`src/rtl/wb_pipe_reg.sv`:
```
// Writeback pipeline register: LANES parallel lanes with intra-bundle write shadowing,
// a same-stage forwarding port, a retired-lane counter and a saturating consecutive-hold counter.
module wb_pipe_reg #(
    parameter int                 LANES      = 2,
    parameter int                 XLEN       = 32,
    parameter int                 REG_ADDR_W = 5,
    parameter int                 STALL_W    = 2,
    parameter int                 CNT_W      = 32,
    parameter int                 HCNT_W     = 8,
    parameter logic [STALL_W-1:0] PASS       = 2'b00,
    parameter logic [STALL_W-1:0] HOLD       = 2'b01,
    parameter logic [STALL_W-1:0] BUBB       = 2'b10
) (
    input  logic                         clk,
    input  logic                         rst,
    input  logic [STALL_W-1:0]           stall,
    input  logic                         flush,
    input  logic [LANES-1:0]             valid_i,
    input  logic [LANES*REG_ADDR_W-1:0]  rd_addr_i,
    input  logic [LANES-1:0]             rd_write_i,
    input  logic [LANES*XLEN-1:0]        rd_data_i,
    output logic [LANES-1:0]             valid_o,
    output logic [LANES*REG_ADDR_W-1:0]  rd_addr_o,
    output logic [LANES-1:0]             rd_write_o,
    output logic [LANES*XLEN-1:0]        rd_data_o,
    input  logic [REG_ADDR_W-1:0]        fwd_addr_i,
    output logic                         fwd_hit_o,
    output logic [XLEN-1:0]              fwd_data_o,
    output logic [CNT_W-1:0]             retire_cnt_o,
    output logic [HCNT_W-1:0]            hold_cnt_o
);

    logic                  w_pass;
    logic                  w_hold;
    logic                  w_bubb;
    logic [CNT_W-1:0]      w_pop;

    logic                  r_valid [LANES];
    logic [REG_ADDR_W-1:0] r_addr  [LANES];
    logic                  r_wr    [LANES];
    logic [XLEN-1:0]       r_data  [LANES];
    logic                  w_shadow [LANES];
    logic                  w_wr_nxt [LANES];

    logic [CNT_W-1:0]      r_retire;
    logic [HCNT_W-1:0]     r_hold;

    // flush outranks every stall code; unknown codes (2'b11) behave as bubbles
    assign w_pass = !flush && (stall == PASS);
    assign w_hold = !flush && (stall == HOLD);
    assign w_bubb = flush || (stall == BUBB) || ((stall != PASS) && (stall != HOLD));

    genvar l;
    generate
        for (l = 0; l < LANES; l++) begin : g_lane
            // a younger (higher) lane writing the same register makes this lane's write dead
            always_comb begin
                w_shadow[l] = 1'b0;
                for (int m = l + 1; m < LANES; m++) begin
                    if (valid_i[m] && rd_write_i[m] &&
                        (rd_addr_i[m*REG_ADDR_W +: REG_ADDR_W] == rd_addr_i[l*REG_ADDR_W +: REG_ADDR_W]))
                        w_shadow[l] = 1'b1;
                end
            end

            assign w_wr_nxt[l] = rd_write_i[l] && valid_i[l] &&
                                 (rd_addr_i[l*REG_ADDR_W +: REG_ADDR_W] != '0) && !w_shadow[l];

            always_ff @(posedge clk or negedge rst) begin
                if (!rst) begin
                    r_valid[l] <= 1'b0;
                    r_addr[l]  <= '0;
                    r_wr[l]    <= 1'b0;
                    r_data[l]  <= '0;
                end else if (w_pass) begin
                    r_valid[l] <= valid_i[l];
                    r_addr[l]  <= rd_addr_i[l*REG_ADDR_W +: REG_ADDR_W];
                    r_wr[l]    <= w_wr_nxt[l];
                    r_data[l]  <= rd_data_i[l*XLEN +: XLEN];
                end else if (w_bubb) begin
                    r_valid[l] <= 1'b0;
                    r_addr[l]  <= '0;
                    r_wr[l]    <= 1'b0;
                    r_data[l]  <= '0;
                end
            end

            assign valid_o[l]                              = r_valid[l];
            assign rd_addr_o[l*REG_ADDR_W +: REG_ADDR_W]   = r_addr[l];
            assign rd_write_o[l]                           = r_wr[l];
            assign rd_data_o[l*XLEN +: XLEN]               = r_data[l];
        end
    endgenerate

    always_comb begin
        w_pop = '0;
        for (int i = 0; i < LANES; i++)
            w_pop = w_pop + CNT_W'(valid_i[i]);
    end

    always_ff @(posedge clk or negedge rst) begin
        if (!rst) begin
            r_retire <= '0;
        end else if (w_pass) begin
            r_retire <= r_retire + w_pop;
        end
    end

    always_ff @(posedge clk or negedge rst) begin
        if (!rst) begin
            r_hold <= '0;
        end else if (w_hold) begin
            if (r_hold != {HCNT_W{1'b1}})
                r_hold <= r_hold + HCNT_W'(1);
        end else begin
            r_hold <= '0;
        end
    end

    assign retire_cnt_o = r_retire;
    assign hold_cnt_o   = r_hold;

    // ascending scan so the highest-indexed matching lane wins
    always_comb begin
        fwd_hit_o  = 1'b0;
        fwd_data_o = '0;
        for (int i = 0; i < LANES; i++) begin
            if (r_wr[i] && (r_addr[i] == fwd_addr_i) && (fwd_addr_i != '0)) begin
                fwd_hit_o  = 1'b1;
                fwd_data_o = r_data[i];
            end
        end
    end

endmodule

```
`config.mk`:
```
export PLATFORM = ihp-sg13g2
export DESIGN_NAME = wb_pipe_reg
export DESIGN_NICKNAME = d
export VERILOG_FILES = /design/src/rtl/wb_pipe_reg.sv
export SDC_FILE = /design/constraint.sdc
export NUM_CORES = 1
export LEC_CHECK = 0
export BUFFER_PORTS_ARGS = -buffer_cell sg13g2_buf_4
export CORE_ASPECT_RATIO = 1.75
export CORE_MARGIN = 22
export CORE_UTILIZATION = 35
export CTS_CLUSTER_DIAMETER = 100
export CTS_CLUSTER_SIZE = 6
export DETAILED_ROUTE_END_ITERATION = 10
export PLACE_DENSITY_LB_ADDON = 0.1
export SYNTH_ARGS = -nofsm -noshare
export SYNTH_HDL_FRONTEND = slang
export SYNTH_SLANG_ARGS = --single-unit
```
`constraint.sdc`:
```
create_clock -name clk -period 1.3 [get_ports clk]
set_input_delay 0.065 -clock clk [delete_from_list [all_inputs] [get_ports clk]]
set_output_delay 0.065 -clock clk [all_outputs]
set_load 0.02 [all_outputs]
```
==> results of run 1 <==
==> Yosys cell counts <==
library cell	count
nand4_1	13
or2_1	2
nand2_1	45
or4_1	1
nor3_2	2
buf_1	20
nor4_1	7
nand2b_1	4
nor3_1	2
a22oi_1	76
nand3_1	14
buf_2	6
and2_1	12
buf_16	1
a21oi_1	7
or3_1	1
nor4_2	1
and3_1	4
a21o_1	1
o21ai_1	39
and4_1	7
xor2_1	18
inv_1	110
buf_8	6
nor2b_1	1
a21o_2	1
dfrbpq_1	118
xnor2_1	30
nand3b_1	1
buf_4	2
nor2_1	6
==> logic make-up (layout without fill, tap and decap cells) <==
kind of cell,after synthesis,after routing,synth area share
buffers and inverters,145,594,0.102
AO/OA/AOI/OAI,124,124,0.128
AND/OR/NAND/NOR,123,123,0.116
flip-flops,118,118,0.583
XOR/XNOR,48,48,0.0703
==> final cells by class <==
class	count	share of cell area
multi-input cells	295	0.187
inverters	110	0.0352
repair buffers	425	0.346
flip-flops and latches	118	0.340
clock buffers	49	0.0884
clock inverters	10	0.00320
==> power by group through the flow <==
stage | combinational, mW | sequential, mW | clock, mW
2_1_floorplan | 0.155 | 5.30 | 0
3_5_place_dp | 0.738 | 5.22 | 0
4_1_cts | 0.903 | 5.18 | 5.16
6_report | 0.895 | 5.18 | 5.11
3_3_place_gp | 0.730 | 5.21 | 0
5_1_grt | 0.965 | 5.19 | 5.37
==> state kept, by name (all words and copies together), names as in the netlist <==
name	cells
rd_data_o	64
hold_cnt_o	8
retire_cnt_o	32
valid_o	2
rd_addr_o	10
rd_write_o	2
==> through the flow <==
| stage | area (µm²) | hold slack (ns) | setup slack (ns) |
|---|---|---|---|
| finish | 17000 | 0.0285 | -0.279 |
| floorplan | 9920 | 0.162 | 0.0988 |
| global route | 17000 | 0.0403 | -0.377 |
| global placement | 13700 | 0.254 | 0.00737 |
| CTS | 16800 | 0.0217 | -0.317 |
| detailed placement | 13700 | 0.258 | 0.00123 |
==> worst max-delay path, cell delays in order (launching register included) <==
cell and delay [ns]:
dfrbpq_2 0.18, xor2_1 0.09, nor4_1 0.15, and4_2 0.22
nand2b_2 0.12, buf_4 0.13, buf_2 0.10, o21ai_1 0.07
buf_4 0.10
==> final timing paths <==
kind	from	end	slack [ns]
worst max-delay path	rd_addr_o[6]	fwd_data_o[18]	-0.28
worst min-delay path	flush	hold_cnt_o[0]	0.03
worst max register to register	retire_cnt_o[6]	retire_cnt_o[24]	0.03
worst min register to register	retire_cnt_o[19]	retire_cnt_o[19]	0.29
max in group asynchronous	rst	rd_data_o[6]	0.50
min in group asynchronous	rst	retire_cnt_o[7]	0.30
==> cells in the final DEF, fill, tap and decap left out, drive strengths merged, types with 2 or more instances in the layout <==
cell,count
buf,392
nor2,6
and4,7
dlygate4sd3,82
nand2,45
and3,4
nor3,4
xor2,18
inv,120
and2,12
nand2b,4
dfrbpq,118
nor4,8
a22oi,76
a21o,2
or2,2
xnor2,30
a21oi,7
nand4,13
o21ai,39
nand3,14
==> what timing repair did <==
action	in CTS	in global routing
hold endpoints to repair	85	0
hold buffers	83	0
resized for setup	9	35
setup buffers	4	12
pin swaps	5	15
setup endpoints to repair	38	44
==> layer usage <==
layer | share of wire | GRT usage
Metal2 | 0.53 | 0.218
Metal5 | 0 | 0
Metal4 | 0.018 | 0.000676
Metal3 | 0.45 | 0.133
==> flow_metrics.env, run 1 <==
export IMPL_outcome="finished with violations"
export IMPL_violations="max-fanout violations, negative setup slack"
export IMPL_cts_made_buffers=49
export IMPL_synth_area_leaders="dfrbpq_1, a22oi_1, inv_1"
export IMPL_syn_avg_cell_area_um2=17.8
export IMPL_grt_max_degree=17
export IMPL_drv_fanout=1
export IMPL_final_setup_viol_count=33
export IMPL_intPower_mw=9.27
export IMPL_seq_area_um2=5790
export IMPL_worstSetupEndpointType="output port"
export IMPL_combPwrFrac=0.080
export IMPL_p_per_area_nw_per_um2=657
export IMPL_ys_types=31
export IMPL_gp_congestion=0.581
export IMPL_dp_hpwl_um=23100
export IMPL_ctsLongestPathBuffers=3
export IMPL_power_frac_clock=0.457
export IMPL_nFillCells=1425
export IMPL_h_tree_depth=5
export IMPL_grt_usage=0.0858
export IMPL_drive_above_1_share=0.336
export IMPL_antenna_left=0
export IMPL_p_sw_mw=1.91
export IMPL_max_cap_violations=0
export IMPL_seqPwrFrac=0.463
export IMPL_placedCellCount=851
export IMPL_fin_skew_ns=0.00624
export IMPL_worstRegToRegCells=6
export IMPL_coreArea_um2=27800
export IMPL_area_growth_syn_to_layout_pct=71.5
export IMPL_clk_latency_ns=0.36
export IMPL_placementRows=58
export IMPL_hold_path_class="primary input to flop"
export IMPL_hold_violations=0
export IMPL_multiInputGateArea_um2=3180
export IMPL_drt_total_wl_um=29400
export IMPL_cts_tree="built"
export IMPL_hold_depth=4
export IMPL_synth_top_area_frac=0.583
export IMPL_maxSlewViolCount=0
export IMPL_total_power_mw=11.2
export IMPL_metal3_length_um=13100
export IMPL_synth_nets=646
export IMPL_die_area_um2=45700
export IMPL_antennaDiodeCount=0
export IMPL_grt_ovfl_total=0
export IMPL_cp_required_ns=1.24
export IMPL_start_util=0.357
export IMPL_yosysTopAreaCell="dfrbpq_1"
export IMPL_cts_root_buffer="buf_8"
export IMPL_viasPerCell=5.45
export IMPL_drc_errors=0
export IMPL_first_pass_iters=6
export IMPL_path_class="flop to output port"
export IMPL_die_h_um=267
export IMPL_io_pins=239
export IMPL_finalNonFillerCells=1007
export IMPL_swShare=0.171
export IMPL_p_leak_nw=843
export IMPL_chipWidth_um=171
export IMPL_worstSetupStartpointType="flop"
export IMPL_fin_tns_setup_ns=-7.83
export IMPL_rsz0062_at_grt="true"
export IMPL_grt_pass1_vias=5843
export IMPL_syn_inst=558
export IMPL_fmax_mhz=633
export IMPL_nets=1087
export IMPL_period_minus_slack_ns=1.58
export IMPL_vdd_drop_max_mv=14.7
export IMPL_cp_max_fo=8
export IMPL_worstMarginPinSlew_ns=0.245
export IMPL_wl_per_cell_um=29.2
export IMPL_antenna_found_initial=0
export IMPL_min_period_over_period=1.21
export IMPL_netlist_area_um2=9920
export IMPL_yosysWarnings=1
export IMPL_slew_headroom=0.902
export IMPL_fin_ws_ns=-0.279
export IMPL_vias=5488
export IMPL_ys_ff_latch=118
export IMPL_arrival_ns=1.51
export IMPL_initialDrtViolationCount=166
export IMPL_n_tap_cell=0
export IMPL_metal2_length_um=15700
export IMPL_yosysSeqAreaShare=0.583
export IMPL_cts_sinks=118
export IMPL_metal4_length_um=537
export IMPL_grt_pass1_wl_um=43700
export IMPL_numPortBuffers=238
export IMPL_utilization=0.612
export IMPL_clk_pin_slew_worst_paths_ns=0.02
Power figures use the tool's default switching activity.
==> run 2, diff against run 1 <==
==> constraint.sdc (replaced) <==
create_clock -name clk -period 1.6 [get_ports clk]
set_input_delay 0.08 -clock clk [delete_from_list [all_inputs] [get_ports clk]]
set_output_delay 0.08 -clock clk [all_outputs]
set_load 0.02 [all_outputs]
==> run 2 against run 1 <==
The run still ends with max-fanout violations, negative setup slack unresolved. Clock power down 19%. Critical path depth unchanged. Die area unchanged. Core utilization down 0.38 points. Design area down 0.62%. Cell count down 1.4%. Via count down 1.8%. First-iteration DRC count up 48%. Worst setup slack better by 0.26 ns. Global-route usage about the same. Critical path type unchanged. Largest cell class is now flip-flops and latches.
==> flow_metrics.env, run 2 (synthesis results as in run 1) <==
export IMPL_outcome="finished with violations"
export IMPL_violations="max-fanout violations, negative setup slack"
export IMPL_fin_tns_setup_ns=-0.0326
export IMPL_vias=5387
export IMPL_cp_cell_sequence="xor2_1 -> nor4_2 -> and3_1 -> nand2b_2 -> buf_8 -> buf_16 -> o21ai_1 -> buf_4"
export IMPL_clk_pin_slew_worst_paths_ns=0.02
export IMPL_area_growth_syn_to_layout_pct=70.5
export IMPL_h_tree_depth=5
export IMPL_arrival_ns=1.54
export IMPL_seq_area_um2=5800
export IMPL_multiInputGateArea_um2=3180
export IMPL_cts_sinks=118
export IMPL_drt_total_wl_um=29200
export IMPL_antenna_left=0
export IMPL_placedInstanceArea_um2=13500
export IMPL_p_leak_nw=857
export IMPL_nets=1073
export IMPL_fin_ws_ns=-0.0199
export IMPL_placementRows=58
export IMPL_placedCellCount=833
export IMPL_n_tap_cell=0
export IMPL_design_area_um2=16900
export IMPL_wl_per_cell_um=29.4
export IMPL_cp_max_fo=8
export IMPL_io_pins=239
export IMPL_slew_headroom=0.902
export IMPL_worstSetupEndpointType="output port"
export IMPL_cts_made_buffers=49
export IMPL_metal3_length_um=13100
export IMPL_metal4_length_um=346
export IMPL_gp_congestion=0.574
export IMPL_die_h_um=267
export IMPL_slowest_stage="dfrbpq_2"
export IMPL_antenna_found_initial=0
export IMPL_die_area_um2=45700
export IMPL_cts_tree="built"
export IMPL_viasPerCell=5.42
export IMPL_p_per_area_nw_per_um2=536
export IMPL_nFillCells=1383
export IMPL_numPortBuffers=238
export IMPL_drive_above_1_share=0.330
export IMPL_grt_pass1_vias=5886
export IMPL_chipWidth_um=171
export IMPL_worstMarginPinSlew_ns=0.245
export IMPL_fin_hold_ws_ns=0.0372
export IMPL_clk_latency_ns=0.36
export IMPL_min_period_over_period=1.01
export IMPL_initialDrtViolationCount=245
export IMPL_first_pass_iters=4
export IMPL_antennaDiodeCount=0
export IMPL_layout_commonest_cell="buf_4"
export IMPL_max_cap_violations=0
export IMPL_dp_hpwl_um=23000
export IMPL_fin_skew_ns=0.00403
export IMPL_start_util=0.357
export IMPL_hold_violations=0
export IMPL_final_cell_mix="buf_4, inv_1, dfrbpq_1"
export IMPL_fmax_mhz=617
export IMPL_grt_usage=0.0856
export IMPL_cp_required_ns=1.52
export IMPL_cp_top_family="simple AND/OR/NAND/NOR gates"
export IMPL_metal2_length_um=15800
export IMPL_hold_path_class="primary input to flop"
export IMPL_rsz0062_at_grt="true"
export IMPL_final_setup_viol_count=4
export IMPL_drv_fanout=1
export IMPL_grt_pass1_wl_um=43700
export IMPL_ctsLongestPathBuffers=3
export IMPL_path_class="flop to output port"
export IMPL_drc_errors=0
export IMPL_vdd_drop_max_mv=11.1
export IMPL_grt_ovfl_total=0
export IMPL_crit_path_max_incr_delay_ns=0.18
export IMPL_largest_register_ff_count=64
export IMPL_maxSlewViolCount=0
export IMPL_coreArea_um2=27800
export IMPL_cts_root_buffer="buf_8"
export IMPL_worst_path_buf_inv=3
export IMPL_finalNonFillerCells=993
export IMPL_grt_max_degree=17
export IMPL_period_minus_slack_ns=1.62
export IMPL_dp_worst_setup_slack_ns=0.106
export IMPL_worstSetupStartpointType="flop"
-- run 2: cell types whose count changed in the layout (fill, tap and decap cells not counted), sizes merged --
| cell | delta |
|---|---|
| buf | -13 |
| dlygate4sd3 | -1 |
-- run 2: metrics by stage --
stage          utilization  total power, mW
3_5_place_dp         0.486             4.82
3_3_place_gp         0.486             4.81
6_report             0.608             9.06
4_1_cts              0.599             9.12
5_1_grt              0.608             9.34
2_1_floorplan            -             4.43
-- run 2: what timing repair did --
action                                  CTS  global route
endpoints found under the hold margin    82             0
setup buffers                            15            12
endpoints found under the setup margin   30            33
pin swaps                                11            14
hold buffers                             81             0
gates resized for setup                  26            24
-- run 2: layer usage --
metal	global-route usage	up-vias	part of all wire
Metal3	0.132	48	0.45
Metal4	0.000966	0	0.012
Metal1	-	2820	-
Metal5	0	-	0
Metal2	0.218	2519	0.54
-- run 2: report_power, final --
group / internal, mW / switching, mW
Clock: 2.97 / 1.17
Sequential: 4.15 / 0.0807
Combinational: 0.394 / 0.295
-- run 2: area by class of cell --
class	count	share of cell area
Inverter	110	0.0354
Clock buffer	49	0.0890
Timing Repair Buffer	411	0.342
Multi-Input combinational cell	295	0.188
Clock inverter	10	0.00322
Sequential cell	118	0.343
-- run 2: worst paths after layout --
check	cells after the start	to	slack [ns]	startpoint
setup / recovery	8	fwd_data_o[10]	-0.02	rd_addr_o[4]
hold / removal	4	hold_cnt_o[0]	0.04	flush
setup reg to reg	7	retire_cnt_o[28]	0.22	retire_cnt_o[0]
hold reg to reg	1	retire_cnt_o[12]	0.29	retire_cnt_o[12]
max in group asynchronous	3	rd_data_o[63]	1.16	rst
min in group asynchronous	2	retire_cnt_o[17]	0.09	rst
-- run 2: worst reg2reg max path, stage by stage, from the launching register on --
cell	delay [ns]
dfrbpq_1	0.22
o21ai_1	0.11
a21o_2	0.17
nor4_2	0.18
buf_8	0.13
buf_1	0.15
nand4_1	0.18
xnor2_1	0.12
==> run 3, diff against run 2 <==
--- a/config.mk
+++ b/config.mk
@@ -8,7 +8,7 @@
 export BUFFER_PORTS_ARGS = -buffer_cell sg13g2_buf_4
 export CORE_ASPECT_RATIO = 1.75
 export CORE_MARGIN = 22
-export CORE_UTILIZATION = 35
+export CORE_UTILIZATION = 50
 export CTS_CLUSTER_DIAMETER = 100
 export CTS_CLUSTER_SIZE = 6
 export DETAILED_ROUTE_END_ITERATION = 10
==> run 3 against run 2 <==
The flow still finishes with violations (max-fanout violations, negative setup slack). Wire length up 16%. First-iteration DRC count up 65%. Maximum frequency down 5.5%. Critical path type unchanged. Critical endpoint is now fwd_data_o[12].
==> flow_metrics.env, run 3 (synthesis results as in run 1) <==
export IMPL_drive_above_1_share=0.321
export IMPL_p_per_area_nw_per_um2=546
export IMPL_die_area_um2=34600
export IMPL_swShare=0.176
export IMPL_cts_made_buffers=49
export IMPL_cts_sinks=118
export IMPL_design_area_um2=16700
export IMPL_drv_fanout=1
export IMPL_seqPwrFrac=0.465
export IMPL_numPortBuffers=238
export IMPL_placementRows=49
export IMPL_p_leak_nw=399
export IMPL_worstRegToRegCells=7
export IMPL_area_growth_syn_to_layout_pct=68.5
export IMPL_antenna_found_initial=0
export IMPL_cp_required_ns=1.52
export IMPL_dp_hpwl_um=22300
export IMPL_violations="max-fanout violations, negative setup slack"
export IMPL_antenna_left=0
export IMPL_nets=1060
export IMPL_regToRegStartpoint="retire_cnt_o[0]"
export IMPL_gr_max_usage_layer="Metal2"
export IMPL_final_cell_mix="buf_4, inv_1, dfrbpq_1"
export IMPL_clk_latency_ns=0.36
export IMPL_intPower_mw=7.52
export IMPL_drt_total_wl_um=34000
export IMPL_period_minus_slack_ns=1.71
export IMPL_placedInstanceArea_um2=13500
export IMPL_fin_skew_ns=0.00522
export IMPL_p_sw_mw=1.61
export IMPL_use_metal3=0.173
export IMPL_grt_max_degree=17
export IMPL_combPwrFrac=0.078
export IMPL_grt_pass1_vias=5874
export IMPL_io_pins=239
export IMPL_outcome="finished with violations"
export IMPL_layout_commonest_cell="buf_4"
export IMPL_cts_tree="built"
export IMPL_metal3_length_um=14100
export IMPL_grt_use_metal4=0.0121
export IMPL_power_frac_clock=0.457
export IMPL_final_setup_viol_count=32
export IMPL_min_to="hold_cnt_o[0]"
export IMPL_crit_top_cell="buf_4"
export IMPL_initialDrtViolationCount=405
export IMPL_min_delay_start="stall[0]"
export IMPL_metal4_length_um=2700
export IMPL_hold_violations=0
export IMPL_total_power_mw=9.13
export IMPL_arrival_ns=1.63
export IMPL_fmax_mhz=584
export IMPL_slew_headroom=0.831
export IMPL_fin_ws_ns=-0.113
export IMPL_max_cap_violations=0
export IMPL_maxSlewViolCount=0
export IMPL_n_tap_cell=0
export IMPL_min_period_over_period=1.07
export IMPL_r2r_end="retire_cnt_o[29]"
export IMPL_grtUsagemetal2=0.340
export IMPL_cp_top_family="simple AND/OR/NAND/NOR gates"
export IMPL_worstMarginPinSlew_ns=0.423
export IMPL_largest_register_ff_count=64
export IMPL_slowest_stage="and4_1"
export IMPL_first_pass_iters=4
export IMPL_cp_cell_sequence="xor2_1 -> nor4_2 -> and4_1 -> buf_8 -> buf_4 -> nand2_1 -> o21ai_1 -> buf_4"
export IMPL_hold_depth=3
export IMPL_metal2_length_um=17300
export IMPL_vdd_drop_max_mv=9.69
export IMPL_vias=6139
export IMPL_coreArea_um2=19600
export IMPL_start_util=0.505
export IMPL_clk_pin_slew_worst_paths_ns=0.02
export IMPL_path_class="flop to output port"
export IMPL_ctsLongestPathBuffers=3
export IMPL_worst_path_buf_inv=3
export IMPL_cp_max_fo=8
export IMPL_grt_pass1_wl_um=46700
export IMPL_h_tree_depth=5
export IMPL_r2r_slack_ns=0.20
export IMPL_antennaDiodeCount=0
export IMPL_worstSetupStartpointType="flop"
export IMPL_grt_ovfl_total=0
export IMPL_grt_usage=0.126
export IMPL_hold_path_class="primary input to flop"
export IMPL_die_h_um=230
export IMPL_gp_congestion=0.579
export IMPL_chipWidth_um=150
export IMPL_wl_per_cell_um=34.7
export IMPL_drc_errors=0
export IMPL_worstSetupEndpointType="output port"
export IMPL_crit_path_max_incr_delay_ns=0.24
export IMPL_rsz0062_at_grt="true"
export IMPL_cts_root_buffer="buf_8"
export IMPL_viasPerCell=6.26
[run 3: repair_timing]
item / CTS / global route
hold buffers: 82 / 0
setup endpoints to repair: 32 / 33
cloned: 0 / 0
gates resized for setup: 24 / 13
pin swaps: 5 / 11
endpoints found under the hold margin: 82 / 0
setup buffers: 10 / 6
[run 3: worst max-delay path by stage]
stage	end	slack [ns]	cells after the start	from
final	fwd_data_o[12]	-0.11	8	rd_addr_o[7]
after global routing	fwd_data_o[17]	-0.16	8	rd_addr_o[6]
after CTS	fwd_data_o[27]	0.004	8	rd_addr_o[2]
after detailed placement	fwd_data_o[13]	0.16	7	rd_addr_o[4]
after global placement	fwd_data_o[13]	0.20	7	rd_addr_o[3]
after floorplan	fwd_data_o[0]	0.38	8	rd_addr_o[6]
[run 3: worst min-delay path, stage by stage]
cell	delay, ns
buf_4	0.06
nand2_1	0.13
a21oi_1	0.06
[run 3: final cells by class]
type                       instances  area (µm²)
sequential                       118        5790
timing repair buffer             398        5610
multi-input combinational        295        3150
fill                             569        2940
clock buffer                      49        1500
inverter                         110         599
clock inverter                    10        54.4
[run 3: power by group through the flow]
stage          Clock (mW)  Combinational [mW]  Sequential (mW)
2_1_floorplan           0               0.126             4.31
3_3_place_gp            0               0.546             4.26
3_5_place_dp            0               0.556             4.26
4_1_cts              4.15               0.697             4.23
5_1_grt              4.32               0.753             4.25
6_report             4.17               0.716             4.24
[run 3: layer usage]
metal   part of all wire  up-vias
Metal1                 -     2805
Metal2              0.51     2945
Metal3              0.41      385
Metal4             0.079        4
Metal5           0.00059        -
[run 3: stage by stage]
step	hold slack [ns]	setup WS [ns]	std cells	setup TNS (ns)	utilization
global route	0.0187	-0.155	980	-3.45	0.851
detailed placement	0.271	0.158	826	0	0.686
finish	0.00682	-0.113	980	-1.79	0.851
floorplan	0.177	0.384	558	0	-
CTS	0.00368	0.00421	977	0	0.844
global placement	0.262	0.199	826	0	0.686
